**config.mk**
```make
export PLATFORM = ihp-sg13g2
export DESIGN_NAME = wormhole_xbar_out_port_flat
export DESIGN_NICKNAME = d
export VERILOG_FILES = /design/src/rtl/wormhole_xbar_out_port_if.sv /design/src/rtl/wormhole_xbar_out_port.sv /design/src/flat_wrapper.sv
export SDC_FILE = /design/constraint.sdc
export NUM_CORES = 1
export LEC_CHECK = 0
export BUFFER_PORTS_ARGS = -buffer_cell sg13g2_buf_2
export CAP_MARGIN = 20
export CORE_MARGIN = 35
export CORE_UTILIZATION = 45
export CTS_CLUSTER_DIAMETER = 200
export DETAILED_ROUTE_END_ITERATION = 6
export PLACE_DENSITY = 0.78
export SLEW_MARGIN = 20
export SYNTH_ARGS = -nofsm -noshare
export SYNTH_HDL_FRONTEND = slang
export SYNTH_SLANG_ARGS = --single-unit
```
**constraint.sdc**
```tcl
create_clock -name clk -period 2.46 [get_ports clk]
set_input_delay 0.492 -clock clk [delete_from_list [all_inputs] [get_ports clk]]
set_output_delay 0.492 -clock clk [all_outputs]
set_load 0.02 [all_outputs]
```
**src/rtl/wormhole_xbar_out_port_if.sv**
```systemverilog
// Handshake bundle between the crossbar output port, its NUM_IN input buffers and the output link.
interface wormhole_xbar_out_port_if #(
  parameter int NUM_IN = 5,
  parameter int FLIT_W = 8
);
  logic [NUM_IN-1:0]        in_valid;
  logic [NUM_IN*FLIT_W-1:0] in_flit;
  logic [NUM_IN-1:0]        in_ready;
  logic                     out_valid;
  logic [FLIT_W-1:0]        out_flit;
  logic                     out_ready;
  logic [NUM_IN-1:0]        out_grant;
  logic                     err_proto;

  modport master (
    output in_valid, in_flit, out_ready,
    input  in_ready, out_valid, out_flit, out_grant, err_proto
  );

  modport slave (
    input  in_valid, in_flit, out_ready,
    output in_ready, out_valid, out_flit, out_grant, err_proto
  );
endinterface

```
**src/rtl/wormhole_xbar_out_port.sv**
```systemverilog
// Crossbar output port: round-robin arbitration among NUM_IN input buffers, wormhole lock
// from head to tail, and a registered valid/ready output stage.
module wormhole_xbar_out_port #(
  parameter int NUM_IN = 5,
  parameter int FLIT_W = 8
) (
  input logic                      clk,
  input logic                      rst_n,
  wormhole_xbar_out_port_if.slave  bus
);
  localparam int IDX_W = $clog2(NUM_IN);

  typedef enum logic [1:0] {FT_SINGLE = 2'b00, FT_HEAD = 2'b01, FT_BODY = 2'b10, FT_TAIL = 2'b11} flit_type_e;
  typedef enum logic {S_IDLE, S_LOCKED} state_e;

  state_e             r_state;
  logic [IDX_W-1:0]   r_lock;
  logic [IDX_W-1:0]   r_rr_ptr;
  logic               r_out_valid;
  logic [FLIT_W-1:0]  r_out_flit;
  logic [NUM_IN-1:0]  r_out_grant;
  logic               r_err_proto;
  logic               r_idle_stray;

  logic               w_load_en;
  logic [NUM_IN-1:0]  w_cand;
  logic [NUM_IN-1:0]  w_stray;
  logic               w_sel_valid;
  logic [IDX_W-1:0]   w_sel_idx;
  logic [FLIT_W-1:0]  w_sel_flit;
  flit_type_e         w_sel_type;
  logic               w_xfer;
  logic               w_stray_alone;
  logic [NUM_IN-1:0]  w_in_ready;

  // NOTE: every always_comb output gets a default first so no path leaves it unassigned (no latch).
  always_comb begin
    // Gating with rst_n keeps the buffers from being popped while the port is held in reset.
    w_load_en   = rst_n && (!r_out_valid || bus.out_ready);
    w_cand      = '0;
    w_stray     = '0;
    w_sel_valid = 1'b0;
    w_sel_idx   = '0;
    for (int i = 0; i < NUM_IN; i++) begin
      w_cand[i]  = bus.in_valid[i] && !bus.in_flit[i*FLIT_W + FLIT_W-1];
      w_stray[i] = bus.in_valid[i] &&  bus.in_flit[i*FLIT_W + FLIT_W-1];
    end
    if (r_state == S_IDLE) begin
      // Scan from the far end back so the nearest candidate after rr_ptr is written last.
      for (int k = NUM_IN; k >= 1; k--) begin
        if (w_cand[(int'(r_rr_ptr) + k) % NUM_IN]) begin
          w_sel_valid = 1'b1;
          w_sel_idx   = IDX_W'((int'(r_rr_ptr) + k) % NUM_IN);
        end
      end
    end else begin
      w_sel_valid = bus.in_valid[r_lock];
      w_sel_idx   = r_lock;
    end
    w_sel_flit    = bus.in_flit[int'(w_sel_idx)*FLIT_W +: FLIT_W];
    w_sel_type    = flit_type_e'(w_sel_flit[FLIT_W-1 -: 2]);
    w_xfer        = w_sel_valid && w_load_en;
    w_in_ready    = w_xfer ? (NUM_IN'(1) << w_sel_idx) : '0;
    w_stray_alone = (r_state == S_IDLE) && (w_cand == '0) && (w_stray != '0);
  end

  // NOTE: sequential state uses non-blocking assignments so every register sees pre-edge values.
  always_ff @(posedge clk or negedge rst_n) begin
    if (!rst_n) begin
      r_state      <= S_IDLE;
      r_lock       <= '0;
      r_rr_ptr     <= IDX_W'(NUM_IN-1);
      r_out_valid  <= 1'b0;
      r_out_flit   <= '0;
      r_out_grant  <= '0;
      r_err_proto  <= 1'b0;
      r_idle_stray <= 1'b0;
    end else begin
      if (w_xfer) begin
        r_out_flit  <= w_sel_flit;
        r_out_valid <= 1'b1;
      end else if (w_load_en) begin
        r_out_valid <= 1'b0;
      end

      // A body/tail with nobody to follow is tolerated for one cycle, flagged on the second.
      r_idle_stray <= w_stray_alone;
      if (w_stray_alone && r_idle_stray) r_err_proto <= 1'b1;

      case (r_state)
        S_IDLE: begin
          if (w_xfer) begin
            if (w_sel_type == FT_HEAD) begin
              r_state     <= S_LOCKED;
              r_lock      <= w_sel_idx;
              r_out_grant <= NUM_IN'(1) << w_sel_idx;
            end else begin
              r_rr_ptr <= w_sel_idx;
            end
          end
        end
        S_LOCKED: begin
          if (w_xfer) begin
            if (w_sel_type == FT_HEAD || w_sel_type == FT_SINGLE) r_err_proto <= 1'b1;
            // A single inside a packet closes it like a tail; a stray head continues it like a body.
            if (w_sel_type == FT_TAIL || w_sel_type == FT_SINGLE) begin
              r_state     <= S_IDLE;
              r_rr_ptr    <= r_lock;
              r_out_grant <= '0;
            end
          end
        end
        default: r_state <= S_IDLE;
      endcase
    end
  end

  assign bus.in_ready  = w_in_ready;
  assign bus.out_valid = r_out_valid;
  assign bus.out_flit  = r_out_flit;
  assign bus.out_grant = r_out_grant;
  assign bus.err_proto = r_err_proto;
endmodule
```
**src/flat_wrapper.sv**
```systemverilog
// flat-port wrapper written by rule: the top's interface ports become plain ports
module wormhole_xbar_out_port_flat 
#(
  parameter int NUM_IN = 5,
  parameter int FLIT_W = 8
)
  (clk, rst_n, bus_in_valid, bus_in_flit, bus_out_ready, bus_in_ready, bus_out_valid, bus_out_flit, bus_out_grant, bus_err_proto);
  wormhole_xbar_out_port_if #(.NUM_IN(NUM_IN), .FLIT_W(FLIT_W)) bus_i ();
  input logic clk;
  input logic rst_n;
  input wire logic [$bits(bus_i.in_valid)-1:0] bus_in_valid;
  input wire logic [$bits(bus_i.in_flit)-1:0] bus_in_flit;
  input wire logic [$bits(bus_i.out_ready)-1:0] bus_out_ready;
  output wire logic [$bits(bus_i.in_ready)-1:0] bus_in_ready;
  output wire logic [$bits(bus_i.out_valid)-1:0] bus_out_valid;
  output wire logic [$bits(bus_i.out_flit)-1:0] bus_out_flit;
  output wire logic [$bits(bus_i.out_grant)-1:0] bus_out_grant;
  output wire logic [$bits(bus_i.err_proto)-1:0] bus_err_proto;
  assign bus_i.in_valid = bus_in_valid;
  assign bus_i.in_flit = bus_in_flit;
  assign bus_i.out_ready = bus_out_ready;
  assign bus_in_ready = bus_i.in_ready;
  assign bus_out_valid = bus_i.out_valid;
  assign bus_out_flit = bus_i.out_flit;
  assign bus_out_grant = bus_i.out_grant;
  assign bus_err_proto = bus_i.err_proto;
  wormhole_xbar_out_port #(.NUM_IN(NUM_IN), .FLIT_W(FLIT_W)) u_core (.clk(clk), .rst_n(rst_n), .bus(bus_i));
endmodule
```
==> flow_summary.json, run 1 <==
{
  "synth_compound_area_share_pct": 22.63,
  "synth_comb_area_leader": "simple AND/OR/NAND/NOR gates",
  "path_max_fanout": 6,
  "finalSetupTns_ps": 0,
  "start_util_pct": 47.14,
  "io_buffers": 67,
  "criticalPathCategory": "in2out",
  "min_period_over_period_pct": 99.77,
  "io_pins": 68,
  "die-area_mm2": 0.02846,
  "yosysUniqueCellTypes": 35,
  "clkPwrFrac_pct": 4.7,
  "fp.dieW_um": 168.7,
  "drt-wirelength-per-cell_um": 29.83,
  "grt_pass1_wl_um": 18710,
  "power-per-cell-area_mw_per_mm2": 580.8,
  "htree_levels": 2,
  "drv_fanout": 0,
  "wl_um": 13550,
  "synth-xor-area-share_pct": 1.987,
  "min-delay-start": "u_core.bus.out_flit[5]",
  "die_h_um": 168.7,
  "p_leak_uw": 0.2606,
  "numCtsBuffers": 5,
  "grt_start_max_net_pins": 9,
  "ys_seq_area_share_pct": 25.71,
  "final_nets": 503,
  "tightest_slew_ps": 271.5,
  "switching_share_pct": 40.27,
  "fp-row-count": 25,
  "synth-simple-area-share_pct": 23.59,
  "path_clk_slew_ps": 50,
  "ys_ff_latch": 23,
  "synth_warnings": 1,
  "endpoint_kind": "output pin",
  "ff2ff_path_depth": 14,
  "holdPathEnd": "u_core.bus.out_flit[5]",
  "cts_root_buffer": "buf_4",
  "drv_slew": 0,
  "dr.first_iter.drc_count": 285,
  "required_ps": 1970,
  "finalHoldViolCount": 0,
  "synthMuxAreaShare_pct": 17.22,
  "hp-class": "reg2reg",
  "dr.pass1.iters": 4,
  "area_growth_pct": 32.86,
  "drc": 0,
  "syn-num-nets": 352,
  "finalNonFillerCells": 454,
  "routabilityCongestion": 0.5644,
  "intPower_uw": 2020,
  "ant_nets": 0,
  "antenna_cells": 0,
  "fin_hold_ws_ps": 289.1,
  "core_mm2": 0.009299,
  "fmaxAchievable_mhz": 407.4,
  "worstSetupStartpointType": "input port",
  "dp.final_hpwl_um": 10560,
  "clock_path_buffers": 2,
  "maxCapViolCount": 0,
  "hold_depth": 2,
  "vias": 3011,
  "avgSynthCellArea_um2": 14.42,
  "synth_flop_cell": "dfrbpq_1",
  "ir_drop_mv": 4.745,
  "setup_viol": 0,
  "antenna_found_initial": 0,
  "status": "completed",
  "rrSetupSlack_ps": 140,
  "grt_pass1_vias": 2818,
  "via_per_inst": 6.632,
  "routedLengthmetal2_um": 6278,
  "p_seq_share_pct": 24.1,
  "drive_above_1_share_pct": 27.09,
  "relSlewSlack_pct": 89.17,
  "r2r_start": "u_core.r_rr_ptr[2]",
  "synthCells": 304,
  "overflow": 0,
  "wl_metal3_um": 6157,
  "rsz0062_at_grt": "yes",
  "track_usage_pct": 5.666,
  "clk_latency_ps": 190,
  "fin_worst_skew_ps": 4.822,
  "numPlacedInstances": 423,
  "wl_metal4_um": 1087,
  "taps": 0,
  "clkSinkCount": 23,
  "period_minus_slack_ps": 2454,
  "r2r-end": "u_core.r_rr_ptr[1]",
  "cts_tree": "done",
  "synthesis.area_mm2": 0.004384,
  "combPwrFrac_pct": 71.2,
  "fill_cells": 475,
  "switchingPower_uw": 1362,
  "crit_arrival_ps": 1960
}
## routing by layer
| layer | GRT usage [%] | share of wire [%] |
|---|---|---|
| Metal2 | 12.82 | 46 |
| Metal3 | 9.948 | 45 |
| Metal4 | 0.1848 | 8.0 |
| Metal5 | 0 | 0.16 |
## synthesized netlist by cell type (3+ instances only)
cell	instances	share of area (%)
a21o_1	15	4.3
a21oi_1	25	5.2
a221oi_1	11	3.6
a22oi_1	11	2.7
and2_1	8	1.7
buf_1	7	1.2
buf_4	6	2.0
buf_8	4	2.2
dfrbpq_1	23	26
inv_1	16	2.0
mux2_1	12	5.0
mux2_2	4	1.8
mux4_1	12	10
nand2_1	25	4.1
nand2b_1	9	1.9
nand3_1	10	2.1
nand3b_1	6	1.7
nand4_1	6	1.5
nor2_1	22	3.6
nor2b_1	9	1.9
nor3_1	11	2.3
nor4_1	3	0.75
o21ai_1	31	6.4
xnor2_1	6	2.0
## cell families after synthesis
family | Yosys count
simple gates | 116
xor+xnor | 6
mux | 28
compound gates | 94
buf+inv | 37
flops | 23
## registers in the layout, indices dropped and copies added, names as in the netlist
signal and count:
u_core.bus.err_proto 1, u_core.bus.out_flit 8, u_core.bus.out_grant 5, u_core.bus.out_valid 1, u_core.r_idle_stray 1, u_core.r_lock 3, u_core.r_rr_ptr 3, u_core.r_state 1
## worst max path at each step
| stage | end | start | slack, ps |
|---|---|---|---|
| 2_1_floorplan | u_core.bus.out_grant[0] | bus_in_valid[0] | 30 |
| 3_3_place_gp | bus_in_ready[1] | bus_in_valid[0] | 20 |
| 3_5_place_dp | u_core.bus.out_grant[2] | bus_in_flit[39] | -50 |
| 4_1_cts | bus_in_ready[2] | bus_in_valid[3] | 30 |
| 5_1_grt | bus_in_ready[3] | u_core.r_rr_ptr[2] | -70 |
| 6_report | bus_in_ready[3] | bus_in_valid[1] | 6 |
## worst max-delay path, stage by stage
cell,delay (ps)
buf_2,80
nor2b_2,90
buf_2,110
buf_1,100
o21ai_1,50
nand3_1,100
a221oi_1,170
a221oi_1,120
nor2_1,130
buf_4,140
nand3_1,160
nor2_1,110
buf_2,120
## layout make-up
cell class	instances	area, um2	share of cell area (%)
clock buffers	5	72.58	1.246
clock inverters	1	5.443	0.09346
inverters	18	103.4	1.776
multi-input cells	244	2954	50.72
flip-flops and latches	23	1132	19.44
repair buffers	163	1557	26.73
## cells in the final DEF, fill, tap and decap left out, types with 3 or more instances in the layout
cell      netlist  routed
a21o_1         15      15
a21oi_1        25      24
a221oi_1       11      11
a22oi_1        11      11
and2_1          8       7
buf_1           7      78
buf_2           1      71
buf_4           6       8
buf_8           4       9
dfrbpq_1       23      20
dfrbpq_2        0       3
inv_1          16      16
inv_2           2       3
mux2_1         12      12
mux2_2          4       4
mux4_1         12      12
nand2_1        25      24
nand2b_1        9       6
nand2b_2        1       4
nand3_1        10      10
nand3b_1        6       6
nand4_1         6       6
nor2_1         22      19
nor2_2          0       3
nor2b_1         9       4
nor2b_2         1       6
nor3_1         11      10
o21ai_1        31      31
xnor2_1         6       6
## repair_timing
item	4_1_cts	5_1_grt
pin swaps	0	15
cloned	0	0
setup buffers	0	25
hold buffers	0	0
setup endpoints to repair	4	9
resized for setup	4	43
## power by group through the flow
stage	logic [uW]	registers [uW]	clock network (uW)
floorplan	1600	835	0
global placement	2140	812	0
detailed placement	2170	814	0
CTS	2170	812	159
global route	2570	829	175
finish	2410	816	158
## per-stage QoR
stage          power [uW]  utilization [%]  worst slack (ps)  area, um2
2_1_floorplan        2436                -             27.63       4384
3_3_place_gp         2948            56.49             16.38       5253
3_5_place_dp         2979            56.49            -47.46       5253
4_1_cts              3143            57.42             27.55       5340
5_1_grt              3571            62.63            -74.97       5824
6_report             3383            62.63             5.687       5824
Power figures use the tool's default switching activity.
==> run 2, diff against run 1 <==
--- a/config.mk
+++ b/config.mk
@@ -7,11 +7,12 @@
 export LEC_CHECK = 0
 export BUFFER_PORTS_ARGS = -buffer_cell sg13g2_buf_2
 export CAP_MARGIN = 20
-export CORE_MARGIN = 35
-export CORE_UTILIZATION = 45
+export CORE_MARGIN = 25
+export CORE_UTILIZATION = 51
 export CTS_CLUSTER_DIAMETER = 200
 export DETAILED_ROUTE_END_ITERATION = 6
-export PLACE_DENSITY = 0.78
+export PLACE_DENSITY = 0.86
+export SETUP_SLACK_MARGIN = 0.2
 export SLEW_MARGIN = 20
 export SYNTH_ARGS = -nofsm -noshare
 export SYNTH_HDL_FRONTEND = slang
==> run 2 against run 1 <==
The flow now finishes with violations (negative setup slack). Non-clock buffer count rose by 18. Register-to-register slack got worse by 230 ps. Core utilization rose by 11 points. Highest routed layer unchanged. Critical endpoint is now u_core.r_lock[0]. Sequential share of layout area shrank 1.2 points. Routed wire length grew 12%.
==> flow_summary.json, run 2 (synthesis results as in run 1) <==
{
  "final_cell_mix": "80 x buf_2, 75 x buf_1, 31 x o21ai_1",
  "antenna_cells": 0,
  "fin_hold_ws_ps": 291.0,
  "fp.dieW_um": 142.7,
  "switchingPower_uw": 1590,
  "drt-wirelength-per-cell_um": 32.03,
  "taps": 0,
  "dr.first_iter.drc_count": 476,
  "dp.final_hpwl_um": 9861,
  "min_period_over_period_pct": 104.4,
  "fill_cells": 324,
  "grt_start_max_net_pins": 9,
  "fin_worst_skew_ps": 14.14,
  "hold_depth": 2,
  "io_pins": 68,
  "p_leak_uw": 0.1988,
  "r2r_start": "u_core.r_rr_ptr[0]",
  "intPower_uw": 2334,
  "clock_path_buffers": 2,
  "cts_hold_buf": 0,
  "clkPwrFrac_pct": 4.2,
  "ir_drop_mv": 6.072,
  "hp-class": "reg2reg",
  "crit_arrival_ps": 2660,
  "multi_input_area_mm2": 0.002990,
  "ant_nets": 0,
  "via_per_inst": 7.280,
  "holdPathEnd": "u_core.bus.out_flit[5]",
  "tightest_slew_ps": 267.1,
  "setup_slack_ps": -107.4,
  "die_h_um": 142.7,
  "wl_um": 15120,
  "period_minus_slack_ps": 2567,
  "r2r-end": "u_core.r_lock[0]",
  "clkSinkCount": 23,
  "dr.pass1.iters": 5,
  "required_ps": 2550,
  "switching_share_pct": 40.52,
  "path_clk_slew_ps": 60,
  "grt_pass1_vias": 3027,
  "drc": 0,
  "clk_latency_ps": 200,
  "setup_viol": 12,
  "antenna_found_initial": 0,
  "p_seq_share_pct": 20.7,
  "power-per-cell-area_mw_per_mm2": 633.3,
  "cts_root_buffer": "buf_4",
  "start_util_pct": 52.43,
  "routabilityCongestion": 0.5763,
  "regArea_mm2": 0.001130,
  "rsz0062_at_grt": "yes",
  "fp-row-count": 24,
  "endpoint_kind": "flip-flop",
  "vias": 3436,
  "criticalPathCategory": "in2reg",
  "die-area_mm2": 0.02037,
  "ff2ff_path_depth": 21,
  "cts_tree": "done",
  "rrSetupSlack_ps": -90,
  "fmaxAchievable_mhz": 389.5,
  "status": "finished, violations left",
  "overflow": 0,
  "numCtsBuffers": 5,
  "track_usage_pct": 8.877,
  "relSlewSlack_pct": 89.35,
  "htree_levels": 2,
  "final_common_cell": "buf_2",
  "violations": "negative setup slack",
  "min-delay-start": "u_core.bus.out_flit[5]",
  "drv_fanout": 0,
  "drv_slew": 0,
  "path_max_fanout": 6,
  "largest_reg_flops": 8,
  "worstSetupStartpointType": "input port",
  "drive_above_1_share_pct": 31.78,
  "combPwrFrac_pct": 75.1,
  "io_buffers": 67,
  "maxCapViolCount": 0,
  "fin_util_pct": 74.11,
  "grt_pass1_wl_um": 20210,
  "final_nets": 521,
  "core_mm2": 0.008361,
  "area_growth_pct": 41.35,
  "finalHoldViolCount": 0
}
run 2: cell types whose count changed in the layout (fill, tap and decap cells not counted), moves of 3 or more:
cell    previous run  this run
buf_1             78        75
buf_8              9        17
nor2_1            19        16
buf_2             71        80
nor3_2             2         5
nor2_2             3         6
buf_4              8        11
nor3_1            10         7
run 2: routing by layer:
metal | up-vias | global-route usage (%) | wire length (um)
Metal1 | 1483 | - | -
Metal2 | 1541 | 21.84 | 6288
Metal3 | 388 | 13.64 | 6344
Metal4 | 24 | 1.091 | 2388
Metal5 | - | 0 | 98
run 2: worst max-delay path by stage:
| stage | startpoint | endpoint | slack (ps) | depth (start not counted) |
|---|---|---|---|---|
| 3_3_place_gp | bus_in_flit[39] | bus_in_ready[1] | 9 | 10 |
| 2_1_floorplan | bus_in_flit[23] | u_core.bus.out_grant[0] | 120 | 10 |
| 6_report | bus_in_valid[3] | u_core.r_lock[0] | -110 | 21 |
| 5_1_grt | u_core.r_rr_ptr[0] | u_core.r_lock[0] | -190 | 21 |
| 4_1_cts | bus_in_flit[39] | bus_in_ready[0] | 90 | 11 |
| 3_5_place_dp | bus_in_valid[3] | u_core.bus.out_flit[0] | -40 | 14 |
run 2: repair_timing:
| action | CTS | global route |
|---|---|---|
| pin swaps | 13 | 35 |
| setup buffers | 23 | 22 |
| resized for setup | 28 | 38 |
| endpoints found under the setup margin | 16 | 26 |
run 2: layout make-up:
type	count	share of cell area (%)
multi-input combinational	244	48.26
timing repair buffer	181	30.57
sequential	23	18.24
inverter	18	1.669
clock buffer	5	1.171
clock inverter	1	0.08785
run 2: critical path, cell delays in order:
cell      delay, ps
buf_16           50
nor2b_2         130
buf_8           110
a22oi_1          90
buf_2           110
a21o_1          120
a221oi_1        170
a221oi_1        140
buf_1           100
buf_1            60
buf_1            70
buf_1            80
buf_1            70
buf_1            60
buf_1            60
o21ai_1         170
nor2_2           90
mux2_2          180
buf_4           100
a21oi_1         110
a21o_1          110
run 2: metrics by stage:
| stage | total power (uW) | setup slack [ps] | std cells | setup TNS [ps] | instance area [um2] |
|---|---|---|---|---|---|
| 3_5_place_dp | 3028 | -44.48 | 421 | -301.4 | 5331 |
| 6_report | 3924 | -107.4 | 472 | -786.9 | 6196 |
| 4_1_cts | 3340 | 85.78 | 450 | 0 | 5806 |
| 2_1_floorplan | 2549 | 122.4 | 304 | 0 | 4469 |
| 3_3_place_gp | 2965 | 8.848 | 421 | 0 | 5331 |
| 5_1_grt | 4107 | -191.6 | 472 | -1832 | 6196 |
run 2: power groups by stage:
stage / sequential (uW) / clock [uW] / combinational [uW]
6_report: 811 / 164 / 2950
5_1_grt: 822 / 183 / 3100
4_1_cts: 803 / 161 / 2380
3_5_place_dp: 806 / 0 / 2220
3_3_place_gp: 800 / 0 / 2170
2_1_floorplan: 835 / 0 / 1710
==> run 3, diff against run 2 <==
--- a/config.mk
+++ b/config.mk
@@ -7,9 +7,11 @@
 export LEC_CHECK = 0
 export BUFFER_PORTS_ARGS = -buffer_cell sg13g2_buf_2
 export CAP_MARGIN = 20
+export CORE_ASPECT_RATIO = 0.9
 export CORE_MARGIN = 25
 export CORE_UTILIZATION = 51
 export CTS_CLUSTER_DIAMETER = 200
+export CTS_CLUSTER_SIZE = 6
 export DETAILED_ROUTE_END_ITERATION = 6
 export PLACE_DENSITY = 0.86
 export SETUP_SLACK_MARGIN = 0.2
==> run 3 against run 2 <==
Total power is 9.5% higher. Fmax shrank 7.2%. The run still ends with negative setup slack unresolved. First-iteration DRC count up 47%. Register-to-register slack lost 210 ps. Combinational power rose by 12%. Sequential cell count is the same. Sequential power increased by 1%. Cell count is 5.9% higher.
==> flow_summary.json, run 3 (synthesis results as in run 1) <==
{
  "status": "finished, violations left",
  "violations": "negative setup slack",
  "io_buffers": 67,
  "hp-class": "reg2reg",
  "power-per-cell-area_mw_per_mm2": 668.8,
  "wl_um": 20120,
  "fp-row-count": 22,
  "grt_pass1_vias": 3179,
  "drv_slew": 0,
  "cts_hold_buf": 0,
  "ant_nets": 0,
  "htree_levels": 2,
  "antenna_cells": 0,
  "grt_start_max_net_pins": 9,
  "clkSinkCount": 23,
  "largest_reg_flops": 8,
  "dr.first_iter.drc_count": 701,
  "drive_above_1_share_pct": 31.60,
  "finalHoldViolCount": 0,
  "crit_path_start": "bus_in_valid[3]",
  "fp.dieW_um": 147.7,
  "tightest_slew_ps": 329.7,
  "setup_viol": 24,
  "maxCapViolCount": 0,
  "rrSetupSlack_ps": -300,
  "power.total_uw": 4296,
  "clock_path_buffers": 2,
  "antenna_found_initial": 0,
  "criticalPathCategory": "in2reg",
  "ff2ff_path_depth": 21,
  "relSlewSlack_pct": 86.85,
  "track_usage_pct": 9.823,
  "io_pins": 68,
  "ir_drop_mv": 8.564,
  "fmaxAchievable_mhz": 361.6,
  "cts_tree": "done",
  "taps": 0,
  "setup_slack_ps": -305.6,
  "final_nets": 549,
  "overflow": 0,
  "drc": 0,
  "start_util_pct": 54.37,
  "die-area_mm2": 0.02038,
  "wl_metal4_um": 4274,
  "required_ps": 2520,
  "fin_worst_skew_ps": 8.828,
  "fill_cells": 242,
  "die_h_um": 138.0,
  "crit_end": "u_core.bus.out_grant[2]",
  "area_growth_pct": 46.52,
  "via_per_inst": 8.016,
  "period_minus_slack_ps": 2766,
  "routedLengthmetal2_um": 7427,
  "grt_pass1_wl_um": 22540,
  "drv_fanout": 0,
  "path_clk_slew_ps": 50,
  "numCtsBuffers": 5,
  "dp.final_hpwl_um": 10340,
  "drt-wirelength-per-cell_um": 40.25,
  "path_max_fanout": 7,
  "worstSetupStartpointType": "input port",
  "vias": 4008,
  "final_cell_mix": "104 x buf_1, 78 x buf_2, 31 x o21ai_1",
  "crit_arrival_ps": 2820,
  "cts_root_buffer": "buf_4",
  "dr.pass1.iters": 5,
  "clk_latency_ps": 200,
  "min_period_over_period_pct": 112.4,
  "rsz0062_at_grt": "yes",
  "endpoint_kind": "flip-flop",
  "r2r-end": "u_core.bus.out_grant[2]",
  "routabilityCongestion": 0.5885,
  "wl_metal3_um": 8011,
  "core_mm2": 0.008063,
  "final_common_cell": "buf_1",
  "r2r_start": "u_core.r_rr_ptr[0]",
  "p_leak_uw": 0.1765,
  "finalSetupTns_ps": -4177
}
-- run 3: routing by layer --
layer	track usage (%)	part of all wire, %
Metal2	24.62	37
Metal5	0.2805	2.0
Metal3	14.47	40
Metal4	1.105	21
-- run 3: timing repair --
action | in CTS | in global routing
setup endpoints to repair | 18 | 26
gates cloned | 0 | 0
hold endpoints to repair | 0 | 0
pin swaps | 25 | 29
setup buffers | 44 | 31
gates resized for setup | 34 | 42
-- run 3: per-stage QoR --
step,util (%),area (um2),setup WS [ps],instances,hold slack (ps)
after floorplan,-,4469,122.4,304,290.8
after global placement,65.82,5307,-19.54,419,271.5
after detailed placement,65.82,5307,-34.27,419,277.8
after CTS,73.67,5940,86.09,469,289.8
after global routing,79.66,6423,-358.7,500,316.2
final,79.66,6423,-305.6,500,303.1
-- run 3: worst min-delay path by stage --
| stage | start | endpoint | slack (ps) | depth (start not counted) |
|---|---|---|---|---|
| after floorplan | u_core.r_idle_stray | u_core.bus.err_proto | 290 | 2 |
| after global placement | u_core.bus.out_flit[1] | u_core.bus.out_flit[1] | 270 | 2 |
| after detailed placement | u_core.bus.out_flit[5] | u_core.bus.out_flit[5] | 280 | 2 |
| after CTS | u_core.bus.out_flit[5] | u_core.bus.out_flit[5] | 290 | 2 |
| after global routing | u_core.bus.err_proto | u_core.bus.err_proto | 320 | 2 |
| final | u_core.bus.err_proto | u_core.bus.err_proto | 300 | 2 |
-- run 3: critical path, cell delays in order --
cell      delay, ps
buf_16           50
nor2b_2         170
a22oi_1         150
buf_1           120
a21o_1          170
a221oi_1        200
a221oi_1        170
buf_1           110
buf_1            70
buf_1            70
buf_1            80
buf_1            80
buf_1            70
buf_2            70
o21ai_1         120
buf_2           120
nor2_2           40
mux2_2          200
a21o_1          140
o21ai_1         120
-- run 3: power breakdown --
| group | switching [uW] | total (uW) | internal, uW |
|---|---|---|---|
| sequential | 95.0 | 821 | 726 |
| clock | 91.4 | 168 | 76.4 |
| combinational | 1680 | 3310 | 1630 |
-- run 3: area by class of cell --
class	instances	area, um2	share of cell area [%]
Clock inverter	1	5.443	0.08475
Timing Repair Buffer	209	2088	32.51
Inverter	18	103.4	1.610
Multi-Input combinational cell	244	3021	47.03
Sequential cell	23	1132	17.63
Clock buffer	5	72.58	1.130
